`src/rtl/core_sequencer.sv`:
```
// Multi-cycle fetch / execute / writeback sequencer for a single-issue core.
// Provides run/step control, a bounded fetch wait and a sticky fault state.
module core_sequencer #(
  parameter logic [31:0] RESET_PC      = 32'h0000_0000,
  parameter int unsigned FETCH_TIMEOUT = 15
) (
  input  logic        clk,
  input  logic        reset,
  input  logic        run,
  input  logic        step,
  output logic        imem_req,
  output logic [31:0] imem_addr,
  input  logic        imem_ack,
  input  logic [31:0] imem_rdata,
  output logic [31:0] instr,
  output logic        reg_we,
  input  logic        branch_taken,
  input  logic [31:0] branch_target,
  output logic [31:0] pc,
  output logic        halted,
  output logic        fault,
  output logic [31:0] retired
);

  typedef enum logic [2:0] {
    S_HALTED,
    S_FETCH,
    S_EXECUTE,
    S_WRITEBACK,
    S_FAULT
  } state_t;

  localparam logic [6:0]  OPC_OP_IMM = 7'b0010011;
  localparam logic [6:0]  OPC_OP     = 7'b0110011;
  localparam logic [6:0]  OPC_BRANCH = 7'b1100011;
  localparam logic [31:0] EBREAK     = 32'h0010_0073;

  localparam int unsigned      WAIT_W    = $clog2(FETCH_TIMEOUT + 1);
  localparam logic [WAIT_W-1:0] WAIT_LAST = WAIT_W'(FETCH_TIMEOUT - 1);

  state_t            state_q, state_d;
  logic [WAIT_W-1:0] wait_cnt;
  logic              step_flag;
  logic              run_q;
  logic              br_taken_q;
  logic [31:0]       br_target_q;

  logic is_alu, is_branch, is_ebreak, is_legal, misaligned, halt_after_wb;

  // Decode always looks at the latched word, so it is stable through EXECUTE and WRITEBACK.
  assign is_alu        = (instr[6:0] == OPC_OP_IMM) || (instr[6:0] == OPC_OP);
  assign is_branch     = (instr[6:0] == OPC_BRANCH);
  assign is_ebreak     = (instr == EBREAK);
  assign is_legal      = is_alu || is_branch || is_ebreak;
  assign misaligned    = is_branch && branch_taken && (branch_target[1:0] != 2'b00);
  assign halt_after_wb = is_ebreak || step_flag || !run;

  // NOTE: every signal driven here gets a default first, so no path can leave
  // it unassigned and infer a latch.
  always_comb begin
    state_d = state_q;
    unique case (state_q)
      S_HALTED: begin
        if (step || (run && !run_q)) state_d = S_FETCH;
      end
      S_FETCH: begin
        if (imem_ack)                   state_d = S_EXECUTE;
        else if (wait_cnt == WAIT_LAST) state_d = S_FAULT;
      end
      S_EXECUTE: begin
        if (!is_legal || misaligned) state_d = S_FAULT;
        else                         state_d = S_WRITEBACK;
      end
      S_WRITEBACK: begin
        state_d = halt_after_wb ? S_HALTED : S_FETCH;
      end
      S_FAULT: state_d = S_FAULT;
      default: state_d = S_FAULT;
    endcase
  end

  // NOTE: all sequential state uses non-blocking assignments so every register
  // samples the pre-edge values, independent of statement order.
  always_ff @(posedge clk or negedge reset) begin
    if (!reset) begin
      state_q     <= S_HALTED;
      pc          <= RESET_PC;
      instr       <= 32'h0;
      retired     <= 32'h0;
      wait_cnt    <= '0;
      step_flag   <= 1'b0;
      run_q       <= 1'b0;
      br_taken_q  <= 1'b0;
      br_target_q <= 32'h0;
    end else begin
      state_q <= state_d;
      run_q   <= run;

      // Counts consecutive unacknowledged fetch cycles; zero whenever FETCH is entered.
      if (state_q == S_FETCH && !imem_ack) wait_cnt <= wait_cnt + 1'b1;
      else                                 wait_cnt <= '0;

      if (state_q == S_FETCH && imem_ack) instr <= imem_rdata;

      if (state_q == S_HALTED && step)  step_flag <= 1'b1;
      else if (state_q == S_WRITEBACK)  step_flag <= 1'b0;

      if (state_q == S_EXECUTE) begin
        br_taken_q  <= branch_taken;
        br_target_q <= branch_target;
      end

      if (state_q == S_WRITEBACK) begin
        pc      <= (is_branch && br_taken_q) ? br_target_q : pc + 32'd4;
        retired <= retired + 32'd1;
      end
    end
  end

  assign imem_req  = (state_q == S_FETCH);
  assign imem_addr = pc;
  assign reg_we    = (state_q == S_WRITEBACK) && is_alu;
  assign halted    = (state_q == S_HALTED);
  assign fault     = (state_q == S_FAULT);

endmodule

```
`config.mk`:
```
export PLATFORM = ihp-sg13g2
export DESIGN_NAME = core_sequencer
export DESIGN_NICKNAME = d
export VERILOG_FILES = /design/src/rtl/core_sequencer.sv
export SDC_FILE = /design/constraint.sdc
export NUM_CORES = 1
export LEC_CHECK = 0
export BUFFER_PORTS_ARGS = -buffer_cell sg13g2_buf_1
export CAP_MARGIN = 5
export CORE_ASPECT_RATIO = 0.9
export CORE_UTILIZATION = 53
export DETAILED_ROUTE_END_ITERATION = 12
export PLACE_DENSITY = 0.82
export REMOVE_ABC_BUFFERS = 1
export SLEW_MARGIN = 20
export SYNTH_ARGS = -nofsm -noshare
export SYNTH_HDL_FRONTEND = slang
export SYNTH_SLANG_ARGS = --single-unit
```
`constraint.sdc`:
```
create_clock -name clk -period 1.9 [get_ports clk]
set_clock_uncertainty 0.1 [all_clocks]
set_input_delay 0.38 -clock clk [delete_from_list [all_inputs] [get_ports clk]]
set_output_delay 0.38 -clock clk [all_outputs]
set_load 0.01 [all_outputs]
```
==> results of run 1 <==
final cells by class:
| class | instances | area, um^2 |
|---|---|---|
| clock buffers | 49 | 1500 |
| repair buffers | 281 | 2120 |
| clock inverters | 10 | 54.4 |
| multi-input cells | 402 | 4640 |
| flip-flops and latches | 138 | 6760 |
| fillers | 982 | 7030 |
| inverters | 21 | 114 |
worst max-delay path: cells and delay by family, from the launching register on:
family / cells / cell delay [ns]
buf+inv: 1 / 0.15
flops: 1 / 0.20
simple gates: 3 / 0.55
what timing repair did:
item,in CTS,in global routing
hold buffers,0,1
hold endpoints to repair,0,1
resized for setup,0,0
through the flow:
stage / hold WS (ns) / power [W] / cells / utilization [%]
after floorplan: 0.175 / 0.00581 / 561 / -
after global placement: 0.169 / 0.00632 / 841 / 61.3
after detailed placement: 0.168 / 0.00639 / 841 / 61.3
after CTS: 0.00351 / 0.00997 / 900 / 68.3
after global routing: 0.0245 / 0.0103 / 901 / 68.4
final: 0.0773 / 0.00994 / 901 / 68.4
placed cells by master, fill, tap and decap left out, types with 5 or more instances in the layout:
master	n
buf_2	6
a221oi_1	5
inv_1	31
o21ai_1	41
xnor2_1	23
nand2_1	29
buf_1	270
nand2b_1	12
nor2_1	26
nand3_1	26
and4_1	13
and3_1	5
nand3b_1	8
dfrbpq_1	138
a21o_1	7
nor4_1	19
a21oi_1	21
a22oi_1	11
mux2_1	65
buf_8	36
xor2_1	12
nand4_1	28
nor3_1	30
buf_16	16
and2_1	9
kinds of logic (layout without fill, tap and decap cells):
kind of cell | after synthesis | after routing | synth area share [%]
xor+xnor | 35 | 35 | 4.18
buf+inv | 98 | 361 | 6.10
flops | 138 | 138 | 55.7
simple gates | 217 | 217 | 17.4
mux | 65 | 65 | 9.71
compound gates | 85 | 85 | 6.95
per-layer routing:
layer | vias up | share of wire, % | wire length, um | GRT usage, %
Metal5 | - | 0.094 | 26 | 0
Metal4 | 7 | 4.1 | 1140 | 0.420
Metal3 | 172 | 41 | 11300 | 15.4
Metal2 | 2672 | 55 | 15100 | 28.6
Metal1 | 2871 | - | - | -
how the worst max path moves through the flow:
| stage | startpoint | endpoint | slack, ns | depth (start not counted) |
|---|---|---|---|---|
| 4_1_cts | instr[1]$_DFFE_PN0P_ | reg_we | 0.10 | 4 |
| 6_report | instr[0]$_DFFE_PN0P_ | reg_we | 0.16 | 4 |
| 3_3_place_gp | state_q[1]$_DFFE_PN0P_ | retired[22]$_DFFE_PN0P_ | 0.34 | 7 |
| 3_5_place_dp | state_q[2]$_DFFE_PN0P_ | retired[30]$_DFFE_PN0P_ | 0.26 | 6 |
| 2_1_floorplan | instr[4]$_DFFE_PN0P_ | imem_addr[0]$_DFFE_PN0P_ | -0.88 | 4 |
| 5_1_grt | instr[1]$_DFFE_PN0P_ | reg_we | 0.04 | 4 |
sequential cells by signal (all words and copies together), names as in the netlist:
signal,count
br_taken_q,1
br_target_q,32
imem_addr,32
instr,32
retired,32
run_q,1
state_q,3
step_flag,1
wait_cnt,4
power groups by stage:
| stage | Clock, W | Sequential, W | Combinational (W) |
|---|---|---|---|
| finish | 0.00358 | 0.00529 | 0.00107 |
| global route | 0.00376 | 0.00536 | 0.00117 |
| CTS | 0.00360 | 0.00530 | 0.00108 |
| detailed placement | 0 | 0.00532 | 0.00106 |
| global placement | 0 | 0.00528 | 0.00103 |
| floorplan | 0 | 0.00528 | 0.000535 |
==> impl_results.md, run 1 <==
* Status: finished with violations
* Failing checks: max-fanout violations
* Register area share after synthesis at a little under three fifths
* Achievable Freq at 573 MHz
* YS warnings at 1
* Total Routing Usage GR at 10.7%
* Hold Crit Depth at 3
* Crit path launch type: register
* Rel. slew slack at around 87%
* Critical Path Max Stage Delay at ~0.23 ns
* LEAKAGE at ~560 nW
* RSZ-0062 raised after global routing: false
* Most used DFF post-synth: dfrbpq_1
* R2R Setup Slk at 0.22 ns
* Top cells by area, synth: dfrbpq_1 56%, mux2_1 9.7%, buf_1 3.7%
* CTS HTree Levels at 5
* Worst EP required at between 1 and 1.5 ns
* Worst-margin pin slew at between 0.3 and 0.4 ns
* Post-DP HPWL at 21,200 um
* Mapped cell area at roughly 12,000 um^2
* Root buf cell: buf_8
* Clock Path Buffers at 3
* Count leader, synth: dfrbpq_1
* Reg clk slew, reported paths at 0.02 ns
* Final worst setup slack at 0.155 ns
* Final Hold Violating Endpoints at 0
* Worst Hold Class: input port to register
* Synth-to-layout area growth at 25.1%
* Die width at 195 um
* Setup tns final at 0 ns
* Tap cells at 0
* Largest net degree at the start of global routing at 17
* Vias in the first global route at 5,932
* Kind of critical path: register to output pin
* Placed Area at around 14,000 um^2
* Antenna-violating nets left at 0
* Postcts setup bufs at 0
* Total grt overflow at 0
* Post-synth top area cell: dfrbpq_1
* Hold Path Sink: instr[13]$_DFFE_PN0P_
* Routed via count at 5,722
* Reg-to-reg critical path startpoint: state_q[2]$_DFFE_PN0P_
* Final worst-path cycle share at 91.8%
* Synth top cells by count: 138 x dfrbpq_1, 65 x mux2_1, 62 x buf_1, 41 x o21ai_1, 30 x nor3_1
* CTS tree: done
* Initial antenna violation count at 0
* Slew Limit Fails at 0
* Share of layout cells above drive strength 1 at 6.77%
* Clk pwr share at between 30% and 40%
* Non-Filler Cell Area, Final at 15,200 um^2
* DRC violations left at 0
* Via density at 6.35
* First-pass detailed-route iteration total at 4
* Cell Chain, Critical Path: nand2_1, or2_1, nor3_1, buf_1
* Pwr dens at ~650 nW/um^2
* Nets at 963
* Peak fanout along the critical path at 4
* NetSw at 0.00194 W
* DR WL/cell at about 31 um
* Flop pwr share at 53.3%
* First-pass GRT wire length at 42,500 um
* # IOs at 202
* Initial drt markers at 429
* Clk Latency, worst-skew pair at 0.38 ns
* TritonCTS Buffers at between 40 and 50
* FP Rows at 37
* Max-fanout violation count at 1
* Setup crit end kind: output pin
* Slowest library cell on the worst path: nor3_1
* Synth unique cells at 30
* Worst R2R End: retired[28]$_DFFE_PN0P_
* Post-Synthesis Cells at 638
* Peak VDD IR at 0.00671 V
* # Max-Cap Violations at 0
* Die Height at around 180 um
* CTS Sinks at 138
* Mean Syn Cell Area at 19.0 um^2
* Die ar. at 34,700 um^2
* Ant. Diodes at 0
* Top cell type's share of synthesized area at 55.7%
* Final setup viols at 0
* Min Tclk post-route at 1.74 ns
* CP arrival at 1.26 ns
* Flops & latches, synth at 138
* Routability cong. at 0.569
* Int Power at around 0.008 W
* Combinational group share of total power at approximately a tenth
* Register-to-Register Path Depth at 6
* Switching portion of total power at 19.5%
* Final wirelength at roughly 28,000 um
* Min-Delay Startpoint: imem_rdata[13]
* PortBufs at 201
* Post-placement worst setup slack at 0.264 ns
* Initial Utilization at ~55%
* Core area at 22,200 um^2
Power figures use the tool's default switching activity.
==> run 2: changes to the inputs <==
--- a/config.mk
+++ b/config.mk
@@ -5,12 +5,11 @@
 export SDC_FILE = /design/constraint.sdc
 export NUM_CORES = 1
 export LEC_CHECK = 0
-export BUFFER_PORTS_ARGS = -buffer_cell sg13g2_buf_1
 export CAP_MARGIN = 5
 export CORE_ASPECT_RATIO = 0.9
-export CORE_UTILIZATION = 53
+export CORE_UTILIZATION = 45
 export DETAILED_ROUTE_END_ITERATION = 12
-export PLACE_DENSITY = 0.82
+export DONT_BUFFER_PORTS = 1
 export REMOVE_ABC_BUFFERS = 1
 export SLEW_MARGIN = 20
 export SYNTH_ARGS = -nofsm -noshare
==> run 2 against run 1 <==
The run still ends with max-fanout violations unresolved. Sequential share of layout area up 5.2 points. Non-clock buffer count down 223. Hold slack worse by 0.052 ns. Cell area down 10%. Critical path depth up 4. Clock-buffer cell count unchanged. Core utilization down 16 points. Highest routed layer unchanged. Register-to-register slack about the same. Setup slack better by 0.077 ns. Via count down 17%.
==> impl_results.md, run 2 (synthesis results as in run 1) <==
* Failing checks: max-fanout violations
* Most frequent cells in the layout: 138 x dfrbpq_1, 65 x mux2_1, 43 x buf_1
* Postcts setup bufs at 0 (unchanged)
* Core area at 26,100 um^2 (+18%)
* Status: finished with violations
* Critical Path Max Stage Delay at 0.26 ns (+0.03 ns)
* Slowest library cell on the worst path: dfrbpq_1
* Clk Latency, worst-skew pair at 0.37 ns (about the same)
* CTS Sinks at 138 (unchanged)
* Routed via count at 4,771 (-17%)
* DR WL/cell at 35.3 um (+15%)
* Peak fanout along the critical path at 8 (+4)
* CP arrival at 1.80 ns (+0.54 ns)
* Antenna-violating nets left at 0 (unchanged)
* Rel. slew slack at 86.6% (-0.86 points)
* Final wirelength at 23,900 um (-13%)
* Peak VDD IR at 0.00737 V (+9.8%)
* Final Hold Violating Endpoints at 0 (unchanged)
* Routability cong. at 0.557 (-2.1%)
* GRT Metal3 Usage at 13.3% (-2.1 points)
* Worst EP required at 2.03 ns (+0.61 ns)
* Post-DP HPWL at 17,600 um (-17%)
* # Max-Cap Violations at 0 (unchanged)
* Tap cells at 0 (unchanged)
* Crit path launch type: register
* Fill cells at 1,378 (+40%)
* Reg-to-reg critical path startpoint: instr[4]$_DFFE_PN0P_
* Placed Area at 12,000 um^2 (-12%)
* Reg clk slew, reported paths at 0.02 ns (about the same)
* Worst-margin pin slew at 0.336 ns (+0.0216 ns)
* Register-to-Register Path Depth at 8 (+2)
* RSZ-0062 raised after global routing: false
* Die Height at 191 um (+6.9%)
* Slew Limit Fails at 0 (unchanged)
* Kind of critical path: register to register
* Nets at 740 (-23%)
* Max-fanout violation count at 1 (unchanged)
* CTS HTree Levels at 5 (unchanged)
* Total grt overflow at 0 (unchanged)
* Setup tns final at 0 ns (unchanged)
* First-pass detailed-route iteration total at 4 (unchanged)
* Ant. Diodes at 0 (unchanged)
* Final worst-path cycle share at 87.8% (-4.0 points)
* First-pass GRT wire length at 36,300 um (-15%)
* TritonCTS Buffers at 49 (unchanged)
* Metal4 Wirelength at 176 um (-84%)
* GR Layer Usage Metal2 at 19.3% (-9.3 points)
* Die width at 208 um (+7.0%)
* LEAKAGE at 879 nW (+58%)
* PortBufs at 0 (-100%)
* Worst Hold Class: input port to asynchronous set/reset pin
* DRC violations left at 0 (unchanged)
* Cell Chain, Critical Path: nand3b_1, nor4_1, buf_2, buf_1, buf_1, nor3_1, and4_1, nor3_1
* DRT Metal2 WL at 12,900 um (-15%)
* CTS tree: done
* Vias in the first global route at 4,974 (-16%)
* FP Rows at 40 (+8.1%)
* Commonest non-fill, non-tap cell in the layout: dfrbpq_1
* Initial antenna violation count at 0 (unchanged)
* # IOs at 202 (unchanged)
* Via density at 7.04 (+11%)
* GR Util Metal4 at 0% (-0.42 points)
* Critical path origin: instr[4]$_DFFE_PN0P_
* Non-Filler Cell Area, Final at 13,600 um^2 (-10%)
* Multi-input logic area at 4650 um^2 (+0.16%)
* Achievable Freq at 599 MHz (+4.6%)
* Initial Utilization at 46.5% (-8.2 points)
* Die ar. at 39,700 um^2 (+14%)
* Total Routing Usage GR at 8.01% (-2.7 points)
* Worst R2R End: imem_addr[31]$_DFFE_PN0P_
* Synth-to-layout area growth at 12.0%
* Pwr dens at 706 nW/um^2 (+7.9%)
* Largest net degree at the start of global routing at 139 (+122)
* Share of layout cells above drive strength 1 at 9.29% (+2.5 points)
* Metal3 routed WL at 10,800 um (-4.3%)
* Min Tclk post-route at 1.67 ns (-0.0767 ns)
* Clock Path Buffers at 3 (unchanged)
* R2R Setup Slk at 0.23 ns (about the same)
* Root buf cell: buf_8
* Register area at 6760 um^2 (unchanged)
* Initial drt markers at 257 (-40%)
* Setup crit end kind: register
* Final setup viols at 0 (unchanged)
* Top Usage Layer GRT: Metal2
[run 2: worst max-delay path: cells and delay by family, from the launching register on]
family,cells,cell delay (ns)
flip-flops,1,0.26
AND/OR/NAND/NOR,5,0.66
buffers and inverters,3,0.52
[run 2: per-stage QoR]
stage | utilization [%] | setup slack (ns) | power, W | hold slack (ns) | instances
after CTS | 52.0 | 0.0942 | 0.00966 | 0.000264 | 677
after detailed placement | 45.8 | 0.231 | 0.00610 | 0.195 | 615
final | 52.1 | 0.232 | 0.00960 | 0.0258 | 678
after floorplan | - | -0.880 | 0.00581 | 0.175 | 561
after global routing | 52.1 | 0.0765 | 0.00991 | 0.00174 | 678
after global placement | 45.8 | 0.237 | 0.00607 | 0.190 | 615
[run 2: area by class of cell]
cell class	count	share of cell area [%]
multi-input combinational	402	34.2
clock inverter	10	0.400
timing repair buffer	58	3.83
inverter	21	0.840
clock buffer	49	11.1
sequential	138	49.7
[run 2: worst max path at each step]
stage                                           end  slack (ns)  cells after the start
after global placement    imem_addr[31]$_DFFE_PN0P_        0.24                      8
after global routing      imem_addr[31]$_DFFE_PN0P_        0.08                      8
after CTS                                    reg_we        0.09                      3
after detailed placement  imem_addr[31]$_DFFE_PN0P_        0.23                      8
after floorplan            imem_addr[0]$_DFFE_PN0P_       -0.88                      4
final                     imem_addr[31]$_DFFE_PN0P_        0.23                      8
[run 2: what timing repair did]
item / 4_1_cts / 5_1_grt
resized for setup: 0 / 1
endpoints found under the hold margin: 3 / 1
hold buffers: 3 / 1
endpoints found under the setup margin: 0 / 1
[run 2: layer usage]
layer / share of wire [%] / up-vias
Metal1: - / 2424
Metal2: 54 / 2280
Metal3: 45 / 65
Metal4: 0.74 / 2
Metal5: 0.046 / -
[run 2: where the power goes]
part,switching (W),internal (W)
logic,0.000227,0.000426
clock network,0.00104,0.00251
registers,0.000482,0.00492
==> run 3: changes to the inputs <==
==> constraint.sdc (replaced) <==
create_clock -name clk -period 1.9 [get_ports clk]
set_clock_uncertainty 0.1 [all_clocks]
set_input_delay 0.38 -clock clk [delete_from_list [all_inputs] [get_ports clk]]
set_output_delay 0.38 -clock clk [all_outputs]
set_load 0.005 [all_outputs]
==> run 3 against run 2 <==
The run still ends with max-fanout violations unresolved. Critical path depth is 1 lower. Fmax is 3.1% lower. Routed wire length is 1.1% higher. Sequential share of layout area is 0.11 points higher. Setup slack worse by 0.053 ns. Register-to-register slack worse by 0.05 ns. Cell area is 0.23% lower. Combinational power is 2% lower.
==> impl_results.md, run 3 (synthesis results as in run 1) <==
* R2R Setup Slk at 0.18 ns (-0.05 ns)
* LEAKAGE at 882 nW (+0.28%)
* Most frequent cells in the layout: 138 x dfrbpq_1, 65 x mux2_1, 41 x o21ai_1
* GR Util Metal4 at 0% (unchanged)
* Initial drt markers at 245 (-4.7%)
* Non-Filler Cell Area, Final at 13,600 um^2 (-0.23%)
* Reg clk slew, reported paths at 0.03 ns (about the same)
* Switching portion of total power at 17.6% (-0.62 points)
* DR WL/cell at 35.8 um (+1.4%)
* Clock Path Buffers at 3 (unchanged)
* Failing checks: max-fanout violations
* Postcts setup bufs at 0 (unchanged)
* Root buf cell: buf_8
* Initial antenna violation count at 0 (unchanged)
* Worst EP required at 2.04 ns (about the same)
* Worst-margin pin slew at 0.358 ns (+0.0222 ns)
* Setup crit end kind: register
* Total grt overflow at 0 (unchanged)
* Initial Utilization at 46.5% (unchanged)
* Tap cells at 0 (unchanged)
* CTS HTree Levels at 5 (unchanged)
* Most used cell, CP: buf_1
* Final setup viols at 0 (unchanged)
* Top Usage Layer GRT: Metal2
* Cell Chain, Critical Path: nand3b_1, or4_1, nor4_1, buf_1, buf_1, nand3_1, xnor2_1
* CTS tree: done
* Critical Path Max Stage Delay at 0.29 ns (+0.03 ns)
* Core area at 26,100 um^2 (unchanged)
* GR Layer Usage Metal2 at 19.2% (-0.044 points)
* First-pass detailed-route iteration total at 4 (unchanged)
* Final worst-path cycle share at 90.6% (+2.8 points)
* Placed Area at 12,000 um^2 (about the same)
* # IOs at 202 (unchanged)
* Slew Limit Fails at 0 (unchanged)
* Min Tclk post-route at 1.72 ns (+0.0534 ns)
* Post-DP HPWL at 17,600 um (+0.25%)
* Int Power at 0.00786 W (about the same)
* FP Rows at 40 (unchanged)
* TritonCTS Buffers at 49 (unchanged)
* Peak VDD IR at 0.0141 V (+91%)
* CP arrival at 1.86 ns (+0.06 ns)
* Slowest library cell on the worst path: or4_1
* # Max-Cap Violations at 0 (unchanged)
* Post-placement worst setup slack at 0.148 ns (-0.0829 ns)
* Dpl cells at 614 (-0.16%)
* NetSw at 0.00167 W (-4.1%)
* PortBufs at 0 (unchanged)
* Die width at 208 um (unchanged)
* DRC violations left at 0 (unchanged)
* Final worst setup slack at 0.178 ns (-0.0534 ns)
* Combinational group share of total power at 6.7% (about the same)
* Status: finished with violations
* Synth-to-layout area growth at 11.8%
* Worst Hold Class: input port to register
* Clk pwr share at 37.2% (+0.3 points)
* Tot Pwr at 0.00953 W (-0.73%)
* Crit path launch type: register
* Final Hold Violating Endpoints at 0 (unchanged)
* Vias in the first global route at 5,016 (+0.84%)
* Post-CTS sizing at 0 (unchanged)
* Kind of critical path: register to register
* CTS Sinks at 138 (unchanged)
* Total Routing Usage GR at 8.10% (+0.093 points)
* Antenna-violating nets left at 0 (unchanged)
* Die Height at 191 um (unchanged)
* Max-fanout violation count at 1 (unchanged)
* Nets at 738 (-0.27%)
* Achievable Freq at 581 MHz (-3.1%)
* CTS hold repair buffers at 3 (unchanged)
* Ant. Diodes at 0 (unchanged)
* GRT Metal3 Usage at 13.7% (+0.37 points)
* Die ar. at 39,700 um^2 (unchanged)
* Clk Latency, worst-skew pair at 0.37 ns (about the same)
* Via density at 6.97 (-0.99%)
* Flop pwr share at 56.1% (-0.2 points)
* Pwr dens at 702 nW/um^2 (-0.50%)
* Peak fanout along the critical path at 7 (-1)
* Routability cong. at 0.561 (+0.56%)
* First-pass GRT wire length at 36,600 um (+0.67%)
* Share of layout cells above drive strength 1 at 9.47% (+0.18 points)
* Commonest non-fill, non-tap cell in the layout: dfrbpq_1
* Largest net degree at the start of global routing at 139 (unchanged)
* Final wirelength at 24,200 um (+1.1%)
* Final Non-Filler Cells at 676 (-0.29%)
* Routed via count at 4,710 (-1.3%)
* Rel. slew slack at 85.7% (-0.88 points)
* RSZ-0062 raised after global routing: false
[run 3: cell type report]
cell class / instances / area [um^2]
Fill cell: 1386 / 12600
Sequential cell: 138 / 6760
Multi-Input combinational cell: 402 / 4640
Clock buffer: 49 / 1500
Timing Repair Buffer: 56 / 497
Inverter: 21 / 114
Clock inverter: 10 / 54.4
[run 3: metal layers]
layer   vias to the layer above  wire length (um)
Metal5                        -                 0
Metal2                     2251             13000
Metal4                        0               170
Metal3                       41             11000
Metal1                     2418                 -
[run 3: critical path, delay by kind of cell (launching register included)]
family        cells  cell delay (ns)
xor+xnor          1             0.12
buf+inv           2             0.33
flops             1             0.24
simple gates      4             0.81
[run 3: power groups by stage]
stage	clock network, W	registers [W]	logic, W
CTS	0.00359	0.00537	0.000651
global route	0.00373	0.00543	0.000706
floorplan	0	0.00521	0.000531
global placement	0	0.00537	0.000628
finish	0.00354	0.00535	0.000643
detailed placement	0	0.00539	0.000643
[run 3: worst paths after layout]
check                                        start                         to  cells after the start
hold / removal                      imem_rdata[16]      instr[16]$_DFFE_PN0P_                      2
setup reg to reg            state_q[1]$_DFFE_PN0P_    retired[21]$_DFFE_PN0P_                      7
min in group asynchronous                    reset      instr[20]$_DFFE_PN0P_                      0
setup / recovery            state_q[1]$_DFFE_PN0P_    retired[21]$_DFFE_PN0P_                      7
hold reg to reg            retired[31]$_DFFE_PN0P_    retired[31]$_DFFE_PN0P_                      1
max in group asynchronous                    reset  imem_addr[24]$_DFFE_PN0P_                      0
[run 3: stage by stage]
step,util [%],setup TNS (ns),hold slack (ns)
6_report,51.9,0,0.0180
5_1_grt,51.9,0,0.00157
4_1_cts,51.9,0,0.000276
3_5_place_dp,45.8,0,0.191
3_3_place_gp,45.8,0,0.188
2_1_floorplan,-,-22.59,0.164
